[src/rtl/hdmi_clk_source_ctrl_pkg.sv]
// Shared types for the HDMI clock-source controller: FSM states, mux
// target encodings and the window range qualifier.
package clk_src_pkg;

    typedef enum logic [1:0] {
        OFFLINE = 2'd0,
        QUALIFY = 2'd1,
        ONLINE  = 2'd2,
        SWITCH  = 2'd3
    } state_t;

    localparam logic SRC_LOCAL = 1'b0;
    localparam logic SRC_HDMI  = 1'b1;

    function automatic logic cnt_in_range(input logic [31:0] cnt,
                                          input logic [31:0] lo,
                                          input logic [31:0] hi);
        return (cnt >= lo) && (cnt <= hi);
    endfunction

endpackage

[src/rtl/hdmi_clk_source_ctrl_if.sv]
// Status/control bundle between the clock-source controller and its user.
interface hdmi_clk_source_ctrl_if #(
    parameter int CNT_W = 16
);
    logic             hdmi_tgl;
    logic             hpd;
    logic             force_local;
    logic             online;
    logic             rst_out;
    logic [CNT_W-1:0] freq_cnt;
    logic             meas_valid;
    logic [2:0]       qual_cnt;

    modport master (
        output hdmi_tgl, hpd, force_local,
        input  online, rst_out, freq_cnt, meas_valid, qual_cnt
    );

    modport slave (
        input  hdmi_tgl, hpd, force_local,
        output online, rst_out, freq_cnt, meas_valid, qual_cnt
    );
endinterface

[src/rtl/hdmi_clk_source_ctrl_edge_rate_meter.sv]
// Counts synchronised hdmi_tgl transitions over fixed windows of the local
// clock and publishes the per-window count with a one-cycle valid pulse.
module edge_rate_meter #(
    parameter int WIN_CYCLES = 65536,
    parameter int CNT_W      = 16
) (
    input  logic             clk,
    input  logic             rst,
    input  logic             tgl,
    output logic [CNT_W-1:0] freq_cnt,
    output logic [CNT_W-1:0] freq_cnt_next,
    output logic             meas_valid,
    output logic             win_end
);
    localparam int                WCNT_W    = (WIN_CYCLES > 1) ? $clog2(WIN_CYCLES) : 1;
    localparam logic [WCNT_W-1:0] WCNT_LAST = WCNT_W'(WIN_CYCLES - 1);
    localparam logic [CNT_W-1:0]  ECNT_MAX  = '1;

    logic [2:0]        sync_reg;
    logic              tgl_prev_reg;
    logic [WCNT_W-1:0] wcnt_reg;
    logic [CNT_W-1:0]  ecnt_reg;
    logic [CNT_W-1:0]  ecnt_next;
    logic [CNT_W-1:0]  freq_cnt_reg;
    logic              meas_valid_reg;
    logic              edge_seen;

    assign edge_seen = sync_reg[2] ^ tgl_prev_reg;
    assign win_end   = (wcnt_reg == WCNT_LAST);

    // Saturating count; a transition landing on win_end still belongs to
    // the window that is closing.
    always_comb begin
        ecnt_next = ecnt_reg;
        if (edge_seen && (ecnt_reg != ECNT_MAX)) begin
            ecnt_next = ecnt_reg + 1'b1;
        end
    end

    assign freq_cnt_next = ecnt_next;

    always_ff @(posedge clk or posedge rst) begin
        if (rst) begin
            sync_reg       <= '0;
            tgl_prev_reg   <= 1'b0;
            wcnt_reg       <= '0;
            ecnt_reg       <= '0;
            freq_cnt_reg   <= '0;
            meas_valid_reg <= 1'b0;
        end else begin
            sync_reg       <= {sync_reg[1:0], tgl};
            tgl_prev_reg   <= sync_reg[2];
            meas_valid_reg <= win_end;
            if (win_end) begin
                wcnt_reg     <= '0;
                ecnt_reg     <= '0;
                freq_cnt_reg <= ecnt_next;
            end else begin
                wcnt_reg <= wcnt_reg + 1'b1;
                ecnt_reg <= ecnt_next;
            end
        end
    end

    assign freq_cnt   = freq_cnt_reg;
    assign meas_valid = meas_valid_reg;

endmodule

[src/rtl/hdmi_clk_source_ctrl.sv]
// Qualifies the HDMI recovered clock and drives the BUFGMUX select, holding
// the downstream reset across every source change.
module hdmi_clk_source_ctrl
    import clk_src_pkg::*;
#(
    parameter int WIN_CYCLES    = 65536,
    parameter int CNT_W         = 16,
    parameter int MIN_CNT       = 600,
    parameter int MAX_CNT       = 950,
    parameter int QUAL_WINS     = 4,
    parameter int SETTLE_CYCLES = 256
) (
    input logic                  clk,
    input logic                  rst,
    hdmi_clk_source_ctrl_if.slave bus
);
    localparam int            SW          = (SETTLE_CYCLES > 1) ? $clog2(SETTLE_CYCLES) : 1;
    localparam logic [SW-1:0] SETTLE_LOAD = SW'(SETTLE_CYCLES - 1);
    localparam logic [2:0]    QUAL_LAST   = 3'(QUAL_WINS);
    localparam logic [31:0]   MIN_L       = MIN_CNT;
    localparam logic [31:0]   MAX_L       = MAX_CNT;

    logic [1:0]       hpd_sync_reg;
    logic             hpd_s;
    logic [CNT_W-1:0] freq_cnt;
    logic [CNT_W-1:0] freq_cnt_next;
    logic             meas_valid;
    logic             win_end;
    logic             in_range;

    state_t           state_reg, state_next;
    logic             target_reg, target_next;
    logic [2:0]       qual_reg, qual_next;
    logic [SW-1:0]    settle_reg, settle_next;
    logic             online_reg, online_next;
    logic             rst_out_reg, rst_out_next;
    logic             go_switch;
    logic             go_target;

    edge_rate_meter #(
        .WIN_CYCLES (WIN_CYCLES),
        .CNT_W      (CNT_W)
    ) u_meter (
        .clk           (clk),
        .rst           (rst),
        .tgl           (bus.hdmi_tgl),
        .freq_cnt      (freq_cnt),
        .freq_cnt_next (freq_cnt_next),
        .meas_valid    (meas_valid),
        .win_end       (win_end)
    );

    assign hpd_s    = hpd_sync_reg[1];
    assign in_range = cnt_in_range(32'(freq_cnt_next), MIN_L, MAX_L) && hpd_s;

    always_ff @(posedge clk or posedge rst) begin
        if (rst) begin
            hpd_sync_reg <= '0;
            state_reg    <= SWITCH;
            target_reg   <= SRC_LOCAL;
            qual_reg     <= '0;
            settle_reg   <= SETTLE_LOAD;
            online_reg   <= 1'b0;
            rst_out_reg  <= 1'b1;
        end else begin
            hpd_sync_reg <= {hpd_sync_reg[0], bus.hpd};
            state_reg    <= state_next;
            target_reg   <= target_next;
            qual_reg     <= qual_next;
            settle_reg   <= settle_next;
            online_reg   <= online_next;
            rst_out_reg  <= rst_out_next;
        end
    end

    always_comb begin
        state_next   = state_reg;
        target_next  = target_reg;
        qual_next    = qual_reg;
        settle_next  = settle_reg;
        online_next  = online_reg;
        rst_out_next = rst_out_reg;
        go_switch    = 1'b0;
        go_target    = SRC_LOCAL;

        case (state_reg)
            OFFLINE: begin
                if (!bus.force_local && win_end && in_range) begin
                    if (QUAL_WINS == 1) begin
                        go_switch = 1'b1;
                        go_target = SRC_HDMI;
                    end else begin
                        state_next = QUALIFY;
                        qual_next  = 3'd1;
                    end
                end
            end
            QUALIFY: begin
                if (bus.force_local || !hpd_s) begin
                    state_next = OFFLINE;
                    qual_next  = '0;
                end else if (win_end) begin
                    if (!in_range) begin
                        state_next = OFFLINE;
                        qual_next  = '0;
                    end else if ((qual_reg + 3'd1) == QUAL_LAST) begin
                        go_switch = 1'b1;
                        go_target = SRC_HDMI;
                    end else begin
                        qual_next = qual_reg + 3'd1;
                    end
                end
            end
            ONLINE: begin
                // One bad window is enough to fall back; re-entry needs full qualification.
                if (bus.force_local || !hpd_s || (win_end && !in_range)) begin
                    go_switch = 1'b1;
                    go_target = SRC_LOCAL;
                end
            end
            SWITCH: begin
                if ((target_reg == SRC_HDMI) && (bus.force_local || !hpd_s)) begin
                    go_switch = 1'b1;
                    go_target = SRC_LOCAL;
                end else if (settle_reg == '0) begin
                    rst_out_next = 1'b0;
                    state_next   = (target_reg == SRC_HDMI) ? ONLINE : OFFLINE;
                end else begin
                    settle_next = settle_reg - 1'b1;
                end
            end
            default: begin
                state_next = OFFLINE;
            end
        endcase

        // The select and the downstream reset change on the same edge.
        if (go_switch) begin
            state_next   = SWITCH;
            target_next  = go_target;
            online_next  = go_target;
            rst_out_next = 1'b1;
            settle_next  = SETTLE_LOAD;
            qual_next    = '0;
        end
    end

    assign bus.online     = online_reg;
    assign bus.rst_out    = rst_out_reg;
    assign bus.qual_cnt   = qual_reg;
    assign bus.freq_cnt   = freq_cnt;
    assign bus.meas_valid = meas_valid;

endmodule
[src/flat_wrapper.sv]
// flat-port wrapper written by rule: the top's interface ports become plain ports
module hdmi_clk_source_ctrl_flat import clk_src_pkg::*;
#(
    parameter int WIN_CYCLES    = 65536,
    parameter int CNT_W         = 16,
    parameter int MIN_CNT       = 600,
    parameter int MAX_CNT       = 950,
    parameter int QUAL_WINS     = 4,
    parameter int SETTLE_CYCLES = 256
)
  (clk, rst, bus_hdmi_tgl, bus_hpd, bus_force_local, bus_online, bus_rst_out, bus_freq_cnt, bus_meas_valid, bus_qual_cnt);
  hdmi_clk_source_ctrl_if #(.CNT_W(CNT_W)) bus_i ();
  input logic clk;
  input logic rst;
  input wire logic [$bits(bus_i.hdmi_tgl)-1:0] bus_hdmi_tgl;
  input wire logic [$bits(bus_i.hpd)-1:0] bus_hpd;
  input wire logic [$bits(bus_i.force_local)-1:0] bus_force_local;
  output wire logic [$bits(bus_i.online)-1:0] bus_online;
  output wire logic [$bits(bus_i.rst_out)-1:0] bus_rst_out;
  output wire logic [$bits(bus_i.freq_cnt)-1:0] bus_freq_cnt;
  output wire logic [$bits(bus_i.meas_valid)-1:0] bus_meas_valid;
  output wire logic [$bits(bus_i.qual_cnt)-1:0] bus_qual_cnt;
  assign bus_i.hdmi_tgl = bus_hdmi_tgl;
  assign bus_i.hpd = bus_hpd;
  assign bus_i.force_local = bus_force_local;
  assign bus_online = bus_i.online;
  assign bus_rst_out = bus_i.rst_out;
  assign bus_freq_cnt = bus_i.freq_cnt;
  assign bus_meas_valid = bus_i.meas_valid;
  assign bus_qual_cnt = bus_i.qual_cnt;
  hdmi_clk_source_ctrl #(.WIN_CYCLES(WIN_CYCLES), .CNT_W(CNT_W), .MIN_CNT(MIN_CNT), .MAX_CNT(MAX_CNT), .QUAL_WINS(QUAL_WINS), .SETTLE_CYCLES(SETTLE_CYCLES)) u_core (.clk(clk), .rst(rst), .bus(bus_i));
endmodule
[config.mk]
export PLATFORM = asap7
export DESIGN_NAME = hdmi_clk_source_ctrl_flat
export DESIGN_NICKNAME = d
export VERILOG_FILES = /design/src/rtl/hdmi_clk_source_ctrl_pkg.sv /design/src/rtl/hdmi_clk_source_ctrl_if.sv /design/src/rtl/hdmi_clk_source_ctrl_edge_rate_meter.sv /design/src/rtl/hdmi_clk_source_ctrl.sv /design/src/flat_wrapper.sv
export SDC_FILE = /design/constraint.sdc
export NUM_CORES = 1
export LEC_CHECK = 0
export BUFFER_PORTS_ARGS = -buffer_cell BUFx2_ASAP7_75t_R
export CORE_ASPECT_RATIO = 1.5
export CORE_MARGIN = 1
export CORE_UTILIZATION = 25
export CORNER = BC
export DETAILED_ROUTE_END_ITERATION = 12
export SLEW_MARGIN = 20
export SYNTH_ARGS = -nofsm -noshare
export SYNTH_HDL_FRONTEND = slang
export SYNTH_SLANG_ARGS = --single-unit
[constraint.sdc]
# times in ps, capacitances in fF
create_clock -name clk -period 455 [get_ports clk]
set_clock_uncertainty 10 [all_clocks]
set_input_delay 45.5 -clock clk [delete_from_list [all_inputs] [get_ports clk]]
set_output_delay 45.5 -clock clk [all_outputs]
set_load 1 [all_outputs]
[asap7_excerpts/config.mk]
# Excerpt of asap7/config.mk
# The design's config.mk overrides what is set with ?=.
export DONT_USE_CELLS          = *x1p*_ASAP7* *xp*_ASAP7*
export DONT_USE_CELLS          += SDF* ICG*
export IO_PLACER_H             ?= M4
export IO_PLACER_V             ?= M5
export MIN_ROUTING_LAYER       ?= M2
export MIN_CLK_ROUTING_LAYER   ?= M4
export MAX_ROUTING_LAYER       ?= M7
[asap7_excerpts/tech.lef]
# Excerpt of asap7/lef/asap7_tech_1x_201209.lef
LAYER M1
  TYPE ROUTING ;
  DIRECTION VERTICAL ;
  PITCH 0.036 ;
  WIDTH 0.018 ;
END M1
LAYER M2
  TYPE ROUTING ;
  DIRECTION HORIZONTAL ;
  WIDTH 0.018 ;
  PITCH 0.045 0.036 ;
END M2
LAYER M3
  TYPE ROUTING ;
  DIRECTION VERTICAL ;
  PITCH 0.036 ;
  WIDTH 0.018 ;
END M3
LAYER M4
  TYPE ROUTING ;
  DIRECTION HORIZONTAL ;
  PITCH 0.048 ;
  WIDTH 0.024 ;
END M4
LAYER M5
  TYPE ROUTING ;
  DIRECTION VERTICAL ;
  PITCH 0.048 ;
  WIDTH 0.024 ;
END M5
LAYER M6
  TYPE ROUTING ;
  DIRECTION HORIZONTAL ;
  PITCH 0.064 ;
  WIDTH 0.032 ;
END M6
LAYER M7
  TYPE ROUTING ;
  DIRECTION VERTICAL ;
  PITCH 0.064 ;
  WIDTH 0.032 ;
  TYPE ROUTING ;
  DIRECTION VERTICAL ;
END M7
# Excerpt of asap7/lef/asap7sc7p5t_28_R_1x_220121a.lef
SITE asap7sc7p5t
  CLASS CORE ;
  SIZE 0.054 BY 0.270 ;
END asap7sc7p5t
[asap7_excerpts/setRC.tcl]
# Excerpt of asap7/setRC.tcl
# kohm/um and fF/um, for estimates until the routed wires are extracted.
set_layer_rc -layer M2 -resistance 4.62311E-02 -capacitance 1.84542E-01
set_layer_rc -layer M3 -resistance 3.63251E-02 -capacitance 1.53955E-01
set_layer_rc -layer M4 -resistance 2.03083E-02 -capacitance 1.89434E-01
set_layer_rc -layer M5 -resistance 1.93005E-02 -capacitance 1.71593E-01
set_layer_rc -layer M6 -resistance 1.18619E-02 -capacitance 1.76146E-01
set_layer_rc -layer M7 -resistance 1.25311E-02 -capacitance 1.47030E-01
set_wire_rc -signal -resistance 3.23151E-02 -capacitance 1.73323E-01
set_wire_rc -clock -resistance 5.13971E-02 -capacitance 1.44549E-01
[asap7_excerpts/cells.lib]
/* Excerpt of the cell library that the flow read, with its values unchanged. Cells: for some kinds
   of gate, the type with the most instances after synthesis (run 1). Some cells of the worst setup
   path after synthesis (run 1) are included. Delay tables are given for some arcs of that path.
   Where several tables fit an arc's edges, the slowest sets its delay; tables that set no delay on
   this path are left out. Further tables are examples, with their first few index points only. All
   files have the units and conditions of the first. Everything else is left out. */
/* asap7/lib/NLDM/asap7sc7p5t_AO_RVT_FF_nldm_211120.lib.gz */
library (asap7sc7p5t_AO_RVT_FF_nldm_211120) {
  delay_model : table_lookup;
  capacitive_load_unit (1,ff);
  leakage_power_unit : "1pW";
  time_unit : "1ps";
  voltage_unit : "1V";
  nom_temperature : 0;
  nom_voltage : 0.77;
  operating_conditions (PVT_0P77V_0C) {
    process : 1;
    temperature : 0;
    voltage : 0.77;
  }
  cell (AO21x1_ASAP7_75t_R) {
    area : 0.08748;
    leakage_power () {
      value : 82.0151;
    }
    pin (Y) {
      direction : output;
      function : "(A1 * A2) + (B)";
    }
    pin (A1) {
      direction : input;
      capacitance : 0.620008;
      rise_capacitance : 0.620008;
      fall_capacitance : 0.611597;
    }
    pin (A2) {
      direction : input;
      capacitance : 0.634173;
      rise_capacitance : 0.634173;
      fall_capacitance : 0.634001;
    }
    pin (B) {
      direction : input;
      capacitance : 0.634463;
      rise_capacitance : 0.626818;
      fall_capacitance : 0.634463;
    }
  }
}
/* asap7/lib/NLDM/asap7sc7p5t_INVBUF_RVT_FF_nldm_220122.lib.gz */
library (asap7sc7p5t_INVBUF_RVT_FF_nldm_211120) {
  cell (INVx1_ASAP7_75t_R) {
    area : 0.04374;
    leakage_power () {
      value : 32.6162;
    }
    pin (Y) {
      direction : output;
      function : "!A";
    }
    pin (A) {
      direction : input;
      capacitance : 0.683716;
      rise_capacitance : 0.683678;
      fall_capacitance : 0.683716;
    }
  }
}
/* asap7/lib/NLDM/asap7sc7p5t_OA_RVT_FF_nldm_211120.lib.gz */
library (asap7sc7p5t_OA_RVT_FF_nldm_211120) {
  lu_table_template (delay_template_7x7_x1) {
    variable_1 : input_net_transition;
    variable_2 : total_output_net_capacitance;
  }
  cell (OA22x2_ASAP7_75t_R) {
    area : 0.1458;
    pin (Y) {
      direction : output;
      function : "(A1 * B1) + (A1 * B2) + (A2 * B1) + (A2 * B2)";
      timing () {
        related_pin : "A2";
        timing_sense : positive_unate;
        timing_type : combinational;
        when : "(!A1 * B1 * !B2)";
        cell_fall (delay_template_7x7_x1) {
          index_1 ("5, 10, 20, 40, 80, 160, 320");
          index_2 ("1.44, 2.88, 5.76, 11.52, 23.04, 46.08, 92.16");
          values ( \
            "17.6089, 20.211, 24.4897, 31.8715, 45.5707, 72.3381, 125.701", \
            "19.0235, 21.6245, 25.9125, 33.2957, 46.9925, 73.7951, 127.152", \
            "21.9577, 24.5507, 28.8384, 36.2257, 49.9377, 76.7224, 130.088", \
            "26.9021, 29.5977, 33.9822, 41.4671, 55.1876, 81.9976, 135.356", \
            "33.8274, 36.668, 41.1983, 48.8423, 62.7228, 89.6502, 142.972", \
            "43.5988, 46.7207, 51.5624, 59.4204, 73.3567, 100.223, 153.77", \
            "57.8075, 61.3068, 66.7213, 75.0709, 89.2182, 116.201, 169.276" \
          );
        }
      }
    }
    pin (A1) {
      direction : input;
      capacitance : 0.610814;
      rise_capacitance : 0.603169;
      fall_capacitance : 0.610814;
    }
    pin (A2) {
      direction : input;
      capacitance : 0.649591;
      rise_capacitance : 0.649288;
      fall_capacitance : 0.649591;
    }
    pin (B1) {
      direction : input;
      capacitance : 0.563203;
      rise_capacitance : 0.563203;
      fall_capacitance : 0.562858;
    }
    pin (B2) {
      direction : input;
      capacitance : 0.618206;
      rise_capacitance : 0.618206;
      fall_capacitance : 0.611621;
    }
  }
}
/* asap7/lib/NLDM/asap7sc7p5t_SIMPLE_RVT_FF_nldm_211120.lib.gz */
library (asap7sc7p5t_SIMPLE_RVT_FF_nldm_250407) {
  lu_table_template (delay_template_7x7) {
    variable_1 : input_net_transition;
    variable_2 : total_output_net_capacitance;
  }
  power_lut_template (power_template_7x7) {
    variable_1 : input_transition_time;
    variable_2 : total_output_net_capacitance;
  }
  cell (AND2x2_ASAP7_75t_R) {
    area : 0.08748;
    cell_leakage_power : 91.3895;
    leakage_power () {
      value : 91.3895;
    }
    pin (Y) {
      direction : output;
      function : "(A * B)";
      internal_power () {
        related_pin : "B";
        rise_power (power_template_7x7) {
          index_1 ("5, 10");
          index_2 ("1.44, 2.88");
          values ( \
            "0.577474, 0.596758", \
            "0.568742, 0.585598" \
          );
        }
      }
    }
    pin (A) {
      direction : input;
      capacitance : 0.565527;
      rise_capacitance : 0.565527;
      fall_capacitance : 0.554236;
    }
    pin (B) {
      direction : input;
      capacitance : 0.577011;
      rise_capacitance : 0.576139;
      fall_capacitance : 0.577011;
    }
  }
  cell (OR5x1_ASAP7_75t_R) {
    area : 0.11664;
    pin (Y) {
      direction : output;
      function : "(A) + (B) + (C) + (D) + (E)";
      timing () {
        related_pin : "E";
        timing_sense : positive_unate;
        timing_type : combinational;
        cell_fall (delay_template_7x7) {
          index_1 ("5, 10, 20, 40, 80, 160, 320");
          index_2 ("0.72, 1.44, 2.88, 5.76, 11.52, 23.04, 46.08");
          values ( \
            "31.5083, 34.6834, 39.835, 48.3359, 63.0679, 90.3514, 143.77", \
            "32.3439, 35.5111, 40.6736, 49.1681, 63.9006, 91.1815, 144.6", \
            "33.7983, 36.968, 42.1233, 50.6051, 65.3382, 92.6386, 146.06", \
            "36.176, 39.3605, 44.5211, 53.0345, 67.7755, 95.0875, 148.482", \
            "39.1863, 42.4702, 47.7857, 56.4203, 71.3412, 98.781, 152.188", \
            "43.464, 46.8916, 52.3713, 61.2829, 76.4368, 104.05, 157.606", \
            "50.9656, 54.6716, 60.5459, 69.905, 85.5438, 113.487, 167.243" \
          );
        }
      }
    }
    pin (A) {
      direction : input;
      capacitance : 0.56734;
      rise_capacitance : 0.56734;
      fall_capacitance : 0.565436;
    }
    pin (B) {
      direction : input;
      capacitance : 0.522478;
      rise_capacitance : 0.511084;
      fall_capacitance : 0.522478;
    }
    pin (C) {
      direction : input;
      capacitance : 0.520474;
      rise_capacitance : 0.508527;
      fall_capacitance : 0.520474;
    }
    pin (D) {
      direction : input;
      capacitance : 0.52088;
      rise_capacitance : 0.508005;
      fall_capacitance : 0.52088;
    }
    pin (E) {
      direction : input;
      capacitance : 0.561649;
      rise_capacitance : 0.547954;
      fall_capacitance : 0.561649;
    }
  }
  cell (XOR2x2_ASAP7_75t_R) {
    area : 0.16038;
    cell_leakage_power : 157.72;
    leakage_power () {
      value : 157.72;
    }
    pin (Y) {
      direction : output;
      function : "(A * !B) + (!A * B)";
    }
    pin (A) {
      direction : input;
      capacitance : 0.995826;
      rise_capacitance : 0.918719;
      fall_capacitance : 0.995826;
    }
    pin (B) {
      direction : input;
      capacitance : 1.08174;
      rise_capacitance : 1.08174;
      fall_capacitance : 1.0752;
    }
  }
}
/* asap7/lib/NLDM/asap7sc7p5t_SEQ_RVT_FF_nldm_220123.lib */
library (asap7sc7p5t_SEQ_RVT_FF_nldm_220123) {
  power_lut_template (passive_power_template_7x1) {
    variable_1 : input_transition_time;
  }
  cell (DFFASRHQNx1_ASAP7_75t_R) {
    area : 0.37908;
    leakage_power () {
      value : 190.671;
    }
    pin (QN) {
      direction : output;
      function : "IQN";
    }
    pin (CLK) {
      direction : input;
      capacitance : 0.503152;
      rise_capacitance : 0.503152;
      fall_capacitance : 0.502958;
      internal_power () {
        when : "(!D * !RESETN * !SETN * !QN)";
        rise_power (passive_power_template_7x1) {
          index_1 ("5, 10");
          values ( \
            "0.3345, 0.32966" \
          );
        }
      }
    }
    pin (D) {
      direction : input;
      capacitance : 0.623429;
      rise_capacitance : 0.623429;
      fall_capacitance : 0.620511;
    }
    pin (RESETN) {
      direction : input;
      capacitance : 0.802909;
      rise_capacitance : 0.802909;
      fall_capacitance : 0.800303;
    }
    pin (SETN) {
      direction : input;
      capacitance : 1.16446;
      rise_capacitance : 1.16211;
      fall_capacitance : 1.16446;
    }
    ff (IQN,IQNN) {
      clear : "!SETN";
      clocked_on : "CLK";
      next_state : "!D";
      preset : "!RESETN";
    }
  }
}
The excerpt's cells in the synthesized netlist (run 1):

Instances and area
* DFFASRHQNx1: count 70, area of all instances 26.536 sq um
* INVx1: count 41, area of all instances 1.793 sq um
* AND2x2: count 35, area of all instances 3.062 sq um
* AO21x1: count 21, area of all instances 1.837 sq um
* XOR2x2: count 18, area of all instances 2.887 sq um
* OR5x1: count 5, area of all instances 0.583 sq um
* OA22x2: count 1, area of all instances 0.146 sq um
* other types (32): count 140, area of all instances 15.615 sq um
* all cells: count 331, area of all instances 52.459 sq um

Cell delays on the worst setup path before layout (run 1):

No wires, ideal clock.

* path type: register to register
* clock arrival at the launching flip-flop: 0.0 ps

Arcs
* DFFASRHQNx1: pins CLK to QN, edge in and out rise to fall, slew at the input 0.0 ps, output load 4.06 fF, cell delay 49.2 ps, arrival at the output 49.2 ps
* OR5x1: pins A to Y, edge in and out fall to fall, slew at the input 32.4 ps, output load 2.80 fF, cell delay 39.5 ps, arrival at the output 88.7 ps
* OR3x1: pins C to Y, edge in and out fall to fall, slew at the input 22.4 ps, output load 3.35 fF, cell delay 30.7 ps, arrival at the output 119.4 ps
* OR3x1: pins C to Y, edge in and out fall to fall, slew at the input 21.4 ps, output load 3.99 fF, cell delay 32.2 ps, arrival at the output 151.6 ps
* OR4x1: pins D to Y, edge in and out fall to fall, slew at the input 24.4 ps, output load 3.36 fF, cell delay 37.2 ps, arrival at the output 188.8 ps
* OR5x1: pins E to Y, edge in and out fall to fall, slew at the input 23.3 ps, output load 1.09 fF, cell delay 35.8 ps, arrival at the output 224.6 ps
* BUFx4f: pins A to Y, edge in and out fall to fall, slew at the input 13.5 ps, output load 5.88 fF, cell delay 17.8 ps, arrival at the output 242.5 ps
* OR3x1: pins C to Y, edge in and out fall to fall, slew at the input 10.8 ps, output load 0.65 fF, cell delay 20.5 ps, arrival at the output 263.0 ps
* OA22x2: pins A2 to Y, edge in and out fall to fall, slew at the input 8.8 ps, output load 2.78 fF, cell delay 21.1 ps, arrival at the output 284.1 ps
* AND2x2: pins B to Y, edge in and out fall to fall, slew at the input 12.7 ps, output load 1.77 fF, cell delay 16.9 ps, arrival at the output 301.0 ps
* BUFx6f: pins A to Y, edge in and out fall to fall, slew at the input 8.2 ps, output load 19.05 fF, cell delay 20.3 ps, arrival at the output 321.3 ps
* NAND2x2: pins A to Y, edge in and out fall to rise, slew at the input 19.6 ps, output load 0.62 fF, cell delay 10.7 ps, arrival at the output 332.0 ps

* arrival: 332.0 ps
* required time: 430.0 ps
* slack: 98.0 ps

==> flow_summary.ini, run 1 <==
[critical_path]
worst_setup_path_end_kind = register
critPathMaxFanout = 14
cp.required_ps = 489
start_kind = register
arrival_ps = 446
criticalPathCategory = register to register

[routing]
wl_um = 888
drc_errors = 0
vias_per_cell = 5.69
dr_wl_m3_um = 485
wl_m4_um = 58
drt_iter0_drc = 106
dr.pass1.iters = 4
post_drt_wl_per_cell_um = 1.56
ant_nets = 0
route.vias.total = 3243
wl_m2_um = 318

[finish]
fillers = 925
syn_to_final_growth_pct = 19.1
diodes = 0
drive_gt1_share_pct = 34.5
nets = 440

[sta]
finalHoldWorstSlack_ps = 8.87
finalSetupTns_ps = 0
rsz0062_at_grt = false
finalMaxSlewViolations = 0
maxSlewHeadroom_pct = 60.0
fin_crit_sh_pct = 90.7
hold_violations = 0
finalCriticalPeriod_ps = 412
setup_violations = 0
fmax_mhz = 2420
worst_pin_slew_ps = 128

[yosys]
seq_area_frac_synth_pct = 50.6
synth-main-ff-cell = DFFASRHQNx1
ys_ff_latch = 70
syn_area_per_cell_um2 = 0.158
synth_area_um2 = 52.5
async_flop_share_pct = 100
yosysWarningCount = 1
netlist_instances = 331
ys_types = 39

[place]
io_buffers = 26
dp_hpwl_um = 664
place.gp.congestion = 0.531

[clock_tree]
postCtsResizedCells = 0
clk_path_buf_depth = 2
htree_num_levels = 3
cts_tree = built
cts_buffers = 9
path_clk_slew_ps = 18
cts_root_buf = BUFx4
cts_sinks = 70
clk_latency_ps = 48

[floorplanning]
rows = 65
initial_utilization_pct = 25.4
io_pins = 27
die_w_um = 13.8
die-area_um2 = 273
coreArea_um2 = 207
die_h_um = 19.7

[outcome]
status = finished clean

[flow_run]
max-cap-violations = 0

[power_and_ir_drop]
p_leak_nw = 31.2
powerDensity_nw_per_um2 = 7060
ir_drop_mv = 1.97

[global_route]
track_usage_pct = 4.25
grt_start_max_net_pins = 57
grt_pass1_vias = 3127
grt_overflow = 0
grt_pass1_wl_mm = 1.51

[worst_hold_path]
hold_class = primary input to register
[layout by cell type, fill, tap and decap left out, types with 13 or more instances in the layout]
master,instances
AND2x2,35
BUFx2,31
XOR2x2,18
DFFASRHQNx1,70
OAI21x1,13
AO21x1,21
TIEHIx1,70
INVx1,40
NOR2x1,13
AND3x1,13
[power by group]
part           switching (mW)  internal (mW)
combinational          0.0445         0.0480
sequential             0.0212          0.170
clock                  0.0915         0.0660
[synth_stat cells (all sizes together) (2+ instances only)]
master / count / area [um^2]
OR4: 6 / 0.656
OA21: 7 / 0.714
OAI21: 13 / 1.52
INV: 41 / 1.79
BUF: 10 / 0.948
AND4: 4 / 0.423
OR3: 14 / 1.30
OR5: 5 / 0.583
AOI211: 2 / 0.350
AND3: 13 / 1.14
XNOR2: 12 / 1.92
OA211: 6 / 0.700
AO32: 2 / 0.233
AO21: 21 / 1.84
NAND2: 18 / 2.04
AO22: 2 / 0.262
OR2: 5 / 0.437
AND5: 2 / 0.233
AOI21: 4 / 0.467
AND2: 35 / 3.06
NOR2: 13 / 1.14
DFFASRHQN: 70 / 26.5
XOR2: 19 / 3.06
[area by class of cell]
class	instances	area [um^2]	share of cell area, %
Clock inverter	6	0.539	0.863
Sequential cell	70	26.5	42.5
Timing Repair Buffer	34	2.52	4.04
Inverter	41	1.81	2.89
Tap cell	130	3.79	6.07
Multi-Input combinational cell	209	23.1	37.0
Tie cell	70	3.06	4.90
Clock buffer	10	1.09	1.75
[stage by stage]
step	total power [mW]	setup WS (ps)	area (um^2)	instances	util, %
floorplan	0.281	98.0	55.5	400	-
global placement	0.286	49.2	60.5	549	29.3
detailed placement	0.287	43.9	60.5	549	29.3
CTS	0.445	41.8	62.5	570	30.2
global route	0.457	33.3	62.5	570	30.2
finish	0.441	42.5	62.5	570	30.2
[critical path: stages, from the launching register on]
cell and delay [ps]:
DFFASRHQNx1 56, OR5x1 41, OR3x1 32, OR3x1 33
OR4x1 39, OR5x1 62, OR3x1 27, OA22x2 22
AND2x2 39, OA211x2 43
[path summary, 6_finish.rpt]
kind	start	endpoint	slack, ps	cells past startpoint
setup / recovery	u_core.u_meter.wcnt_reg[0]$_DFF_PP0_	u_core.bus.qual_cnt[0]$_DFFE_PP0P_	43	9
hold / removal	bus_hdmi_tgl	u_core.u_meter.sync_reg[0]$_DFF_PP0_	9	3
setup reg to reg	u_core.u_meter.wcnt_reg[0]$_DFF_PP0_	u_core.bus.qual_cnt[0]$_DFFE_PP0P_	43	9
hold reg to reg	u_core.u_meter.sync_reg[0]$_DFF_PP0_	u_core.u_meter.sync_reg[1]$_DFF_PP0_	19	1
max in group asynchronous	rst	u_core.u_meter.ecnt_reg[12]$_DFF_PP0_	335	4
min in group asynchronous	rst	u_core.bus.qual_cnt[0]$_DFFE_PP0P_	13	3
[layer usage]
layer  global-route usage, %  vias to the layer above  part of all wire (%)
M2                      8.45                     1864                    36
M1                         -                     1231                     -
M4                      1.37                       24                   6.5
M3                      9.25                      122                    55
M7                         0                        -                     0
M5                      1.55                        2                   3.0
M6                         0                        0                     0
[cells by family after synthesis]
logic type / synth area share (%)
DFF: 50.6
buffers and inverters: 5.23
other: 0.0834
xor gates and xnor gates: 9.51
AOI/OAI and AO/OA: 13.3
and+or+nand+nor: 21.3
[repair_timing]
action	in CTS	in global routing
endpoints found under the hold margin	5	0
hold buffers	5	0
setup buffers	0	0
No activity file was read; power rests on OpenSTA's default activity.
==> run 2, diff against run 1 <==
==> constraint.sdc (replaced) <==
# times in ps, capacitances in fF
create_clock -name clk -period 455 [get_ports clk]
set_clock_uncertainty 10 [all_clocks]
set_input_delay 91 -clock clk [delete_from_list [all_inputs] [get_ports clk]]
set_output_delay 91 -clock clk [all_outputs]
set_load 1 [all_outputs]
==> run 2 against run 1 <==
Sequential cell count unchanged. Critical path depth unchanged. Global-route usage is the same. Non-clock buffer count down 5. Die area did not move.
==> flow_summary.ini, run 2 (synthesis results as in run 1) <==
[clock_tree]
cts_root_buf = BUFx4
clk_latency_ps = 47
path_clk_slew_ps = 16
ctsHoldBuffers = 0
postCtsResizedCells = 0
clk_path_buf_depth = 2
cts_sinks = 70
cts_buffers = 9
htree_num_levels = 3
cts_setup_buffers = 0
cts_tree = built

[finish]
layout_common_cells = 70 x DFFASRHQNx1, 70 x TIEHIx1, 40 x INVx1
diodes = 0
nets = 435
drive_gt1_share_pct = 33.8
stdcell_area_um2 = 62.6
fin_util_pct = 30.3
syn_to_final_growth_pct = 19.3
instances_no_fill = 565

[floorplanning]
coreArea_um2 = 207
io_pins = 27
die-area_um2 = 273
die_h_um = 19.7
rows = 65
initial_utilization_pct = 25.4
die_w_um = 13.8

[critical_path]
critPathMaxFanout = 14
worst-r2r-cell-count = 9
cp_num_cells = 9
max_stage_delay_ps = 63
reg2reg_from = u_core.u_meter.wcnt_reg[0]$_DFF_PP0_
r2r_setup_slack_ps = 42
r2r_end = u_core.bus.qual_cnt[0]$_DFFE_PP0P_
cp.required_ps = 488
start_kind = register
worst_setup_path_end_kind = register
worst-path-buf-inv = 0
criticalPathCategory = register to register
cpMaxStageDelayCell = OR5x1
cp_cell_sequence = OR5x1 > OR3x1 > OR3x1 > OR4x1 > OR5x1 > OR3x1 > OA22x2 > AND2x2 > OA211x2
cp_top_family = simple AND/OR/NAND/NOR gates
crit_top_cell = OR3x1
arrival_ps = 446

[power_and_ir_drop]
p_total_mw = 0.476
p_leak_nw = 31.4
powerDensity_nw_per_um2 = 7610
ir_drop_mv = 1.68

[worst_hold_path]
holdPathEnd = u_core.u_meter.sync_reg[1]$_DFF_PP0_
holdPathStages = 1
hp-start = u_core.u_meter.sync_reg[0]$_DFF_PP0_
hold_class = register to register

[routing]
dr.pass1.iters = 3
dr_wl_m3_um = 485
post_drt_wl_per_cell_um = 1.60
wl_m2_um = 348
wl_m4_um = 39
wl_um = 902
vias_per_cell = 5.65
drt_iter0_drc = 66
drc_errors = 0
route.vias.total = 3190
ant_nets = 0

[global_route]
grt_pass1_wl_mm = 1.49
grt_start_max_net_pins = 39
grt_overflow = 0
use_m2_pct = 8.48
use_m4_pct = 0.997
grt.busiest_layer = M3
use_m3_pct = 9.37
grt_pass1_vias = 3128
track_usage_pct = 4.25

[place]
place.gp.congestion = 0.520
placedCellCount = 549
io_buffers = 26
placed_area_um2 = 60.5
dp_hpwl_um = 674

[sta]
finalSetupTns_ps = 0
fin_crit_sh_pct = 90.7
finalMaxSlewViolations = 0
finalCriticalPeriod_ps = 413
rsz0062_at_grt = false
hold_violations = 0
maxSlewHeadroom_pct = 54.3
setup_violations = 0
worst_pin_slew_ps = 146
fmax_mhz = 2420

[outcome]
status = finished clean

[flow_run]
max-cap-violations = 0
run 2: cell types whose count changed in the layout (fill, tap and decap cells not counted):
cell    previous run  this run
BUFx2             31        28
BUFx12             0         4
INVx4              1         0
BUFx8              1         0
INVx5              3         0
INVx3              2         1
run 2: final cells by class:
| class | instances | area, um^2 |
|---|---|---|
| fillers | 961 | 144 |
| tie cells | 70 | 3.06 |
| clock buffers | 15 | 2.00 |
| well taps | 130 | 3.79 |
| inverters | 41 | 1.81 |
| clock inverters | 1 | 0.0729 |
| repair buffers | 29 | 2.16 |
| flip-flops and latches | 70 | 26.5 |
| multi-input cells | 209 | 23.1 |
run 2: worst reg2reg max path, stage delays in order (launching register included):
cell	delay (ps)
DFFASRHQNx1	55
OR5x1	42
OR3x1	32
OR3x1	34
OR4x1	39
OR5x1	64
OR3x1	28
OA22x2	23
AND2x2	39
OA211x2	44
run 2: worst max path at each step:
stage	start	to	slack (ps)
final	u_core.u_meter.wcnt_reg[0]$_DFF_PP0_	u_core.bus.qual_cnt[0]$_DFFE_PP0P_	42
after global routing	u_core.u_meter.wcnt_reg[0]$_DFF_PP0_	u_core.bus.qual_cnt[0]$_DFFE_PP0P_	34
after CTS	u_core.u_meter.wcnt_reg[0]$_DFF_PP0_	u_core.bus.qual_cnt[0]$_DFFE_PP0P_	43
after detailed placement	u_core.u_meter.wcnt_reg[0]$_DFF_PP0_	u_core.bus.qual_cnt[0]$_DFFE_PP0P_	45
after global placement	u_core.u_meter.wcnt_reg[0]$_DFF_PP0_	u_core.bus.qual_cnt[0]$_DFFE_PP0P_	50
after floorplan	u_core.u_meter.wcnt_reg[0]$_DFF_PP0_	u_core.settle_reg[0]$_DFFE_PP1P_	98
run 2: metal layers:
layer,part of all wire (%),vias up
M1,-,1221
M2,39,1834
M3,54,106
M4,4.3,29
M5,3.1,0
M6,0,0
M7,0,-
run 2: report_power, final:
| group | total (mW) | internal [mW] | switching [mW] |
|---|---|---|---|
| registers | 0.191 | 0.171 | 0.0208 |
| clock network | 0.194 | 0.113 | 0.0817 |
| logic | 0.0906 | 0.0473 | 0.0433 |
| total | 0.476 | 0.330 | 0.146 |
run 2: through the flow:
stage	setup WS (ps)	hold slack (ps)
after floorplan	98.0	20.8
after global placement	49.7	21.0
after detailed placement	45.3	21.1
after CTS	43.3	21.4
after global routing	33.7	22.3
final	42.5	21.3
==> run 3, diff against run 2 <==
==> constraint.sdc (replaced) <==
# times in ps, capacitances in fF
create_clock -name clk -period 500 [get_ports clk]
set_clock_uncertainty 10 [all_clocks]
set_input_delay 100 -clock clk [delete_from_list [all_inputs] [get_ports clk]]
set_output_delay 100 -clock clk [all_outputs]
set_load 1 [all_outputs]
==> run 3 against run 2 <==
Core utilization is 0.11 points lower. Combinational power is 8.3% lower. Maximum frequency hardly changed. Via count is 0.47% lower. First-iteration DRC count is 26% higher. Sequential power is 9% lower. Routed wire length is 0.33% lower. Sequential cell count stayed put. Largest cell class unchanged. Die area stayed put. Clock power is 18% lower. Critical endpoint unchanged. Non-clock buffer count stayed put.
==> flow_summary.ini, run 3 (synthesis results as in run 1) <==
[flow_run]
max-cap-violations = 0

[finish]
drive_gt1_share_pct = 33.8
stdcell_area_um2 = 62.3
nets = 435
multi_input_area_um2 = 23.1
seqCellArea_um2 = 26.5
fillers = 951
layout_common_cells = 70 x DFFASRHQNx1, 70 x TIEHIx1, 40 x INVx1
instances_no_fill = 565
fin_util_pct = 30.2
syn_to_final_growth_pct = 18.8
diodes = 0

[routing]
post_drt_wl_per_cell_um = 1.59
drt_iter0_drc = 83
route.vias.total = 3175
dr_wl_m3_um = 497
wl_m2_um = 328
ant_nets = 0
dr.pass1.iters = 4
wl_um = 899
drc_errors = 0
vias_per_cell = 5.62
wl_m4_um = 48

[floorplanning]
die_h_um = 19.7
initial_utilization_pct = 25.4
io_pins = 27
rows = 65
die-area_um2 = 273
die_w_um = 13.8
coreArea_um2 = 207

[global_route]
grt_pass1_vias = 3012
grt_start_max_net_pins = 42
grt_pass1_wl_mm = 1.48
track_usage_pct = 4.23
grt_overflow = 0

[critical_path]
critPathMaxFanout = 14
reg2reg_from = u_core.u_meter.wcnt_reg[0]$_DFF_PP0_
r2r_setup_slack_ps = 87
criticalPathCategory = register to register
worst-path-buf-inv = 0
max_stage_delay_ps = 62
arrival_ps = 447
cpMaxStageDelayCell = OR5x1
r2r_end = u_core.bus.qual_cnt[0]$_DFFE_PP0P_
worst-r2r-cell-count = 9
cp.required_ps = 534
start_kind = register
cp_top_family = simple AND/OR/NAND/NOR gates
crit_top_cell = OR3x1
cp_cell_sequence = OR5x1 > OR3x1 > OR3x1 > OR4x1 > OR5x1 > OR3x1 > OA22x2 > AND2x2 > OA211x2
worst_setup_path_end_kind = register

[sta]
finalMaxSlewViolations = 0
setup_violations = 0
maxSlewHeadroom_pct = 61.4
worst_pin_slew_ps = 124
finalSetupTns_ps = 0
rsz0062_at_grt = false
fmax_mhz = 2420
fin_crit_sh_pct = 82.6
finalCriticalPeriod_ps = 413
hold_violations = 0

[power_and_ir_drop]
p_total_mw = 0.416
powerDensity_nw_per_um2 = 6680
ir_drop_mv = 1.95
p_leak_nw = 31.2

[clock_tree]
postCtsResizedCells = 0
cts_setup_buffers = 0
htree_num_levels = 3
cts_sinks = 70
cts_tree = built
cts_root_buf = BUFx4
clk_latency_ps = 48
clk_path_buf_depth = 2
ctsHoldBuffers = 0
cts_buffers = 9
path_clk_slew_ps = 18

[outcome]
status = finished clean

[worst_hold_path]
hp-start = u_core.u_meter.sync_reg[0]$_DFF_PP0_
holdPathEnd = u_core.u_meter.sync_reg[1]$_DFF_PP0_
holdPathStages = 1
hold_class = register to register

[place]
placedCellCount = 549
place.gp.congestion = 0.528
placed_area_um2 = 60.5
dp_hpwl_um = 686
io_buffers = 26
run 3: cell types whose count changed in the layout (fill, tap and decap cells not counted), sizes merged:
cell and change:
BUF -4, INV +4
run 3: area by class of cell:
type / instances / share of cell area, %
clock buffers: 11 / 2.22
clock inverters: 5 / 0.748
inverters: 41 / 2.90
multi-input cells: 209 / 37.1
flip-flops and latches: 70 / 42.6
well taps: 130 / 6.08
tie cells: 70 / 4.91
repair buffers: 29 / 3.46
run 3: worst max-delay path by stage:
stage,startpoint,endpoint,cells after the start
2_1_floorplan,u_core.u_meter.wcnt_reg[0]$_DFF_PP0_,u_core.settle_reg[0]$_DFFE_PP1P_,11
3_3_place_gp,u_core.u_meter.wcnt_reg[0]$_DFF_PP0_,u_core.bus.qual_cnt[0]$_DFFE_PP0P_,9
3_5_place_dp,u_core.u_meter.wcnt_reg[0]$_DFF_PP0_,u_core.bus.qual_cnt[0]$_DFFE_PP0P_,9
4_1_cts,u_core.u_meter.wcnt_reg[0]$_DFF_PP0_,u_core.bus.qual_cnt[0]$_DFFE_PP0P_,9
5_1_grt,u_core.u_meter.wcnt_reg[0]$_DFF_PP0_,u_core.bus.qual_cnt[0]$_DFFE_PP0P_,9
6_report,u_core.u_meter.wcnt_reg[0]$_DFF_PP0_,u_core.bus.qual_cnt[0]$_DFFE_PP0P_,9
run 3: report_power, final:
part | switching, mW | total (mW) | internal [mW]
Combinational | 0.0400 | 0.0831 | 0.0430
Sequential | 0.0190 | 0.174 | 0.155
Clock | 0.0824 | 0.159 | 0.0768
Total | 0.141 | 0.416 | 0.275
run 3: routing by layer:
metal	part of all wire (%)	up-vias	track usage (%)
M4	5.3	26	1.50
M1	-	1222	-
M7	0	-	0
M6	0	0	0
M3	55	103	9.29
M5	2.7	0	1.32
M2	36	1824	8.34
run 3: per-stage QoR:
stage	hold slack (ps)	setup slack, ps
2_1_floorplan	20.8	143
3_3_place_gp	21.1	95.1
3_5_place_dp	21.3	89.7
4_1_cts	19.6	87.8
5_1_grt	20.1	76.9
6_report	18.6	87.1
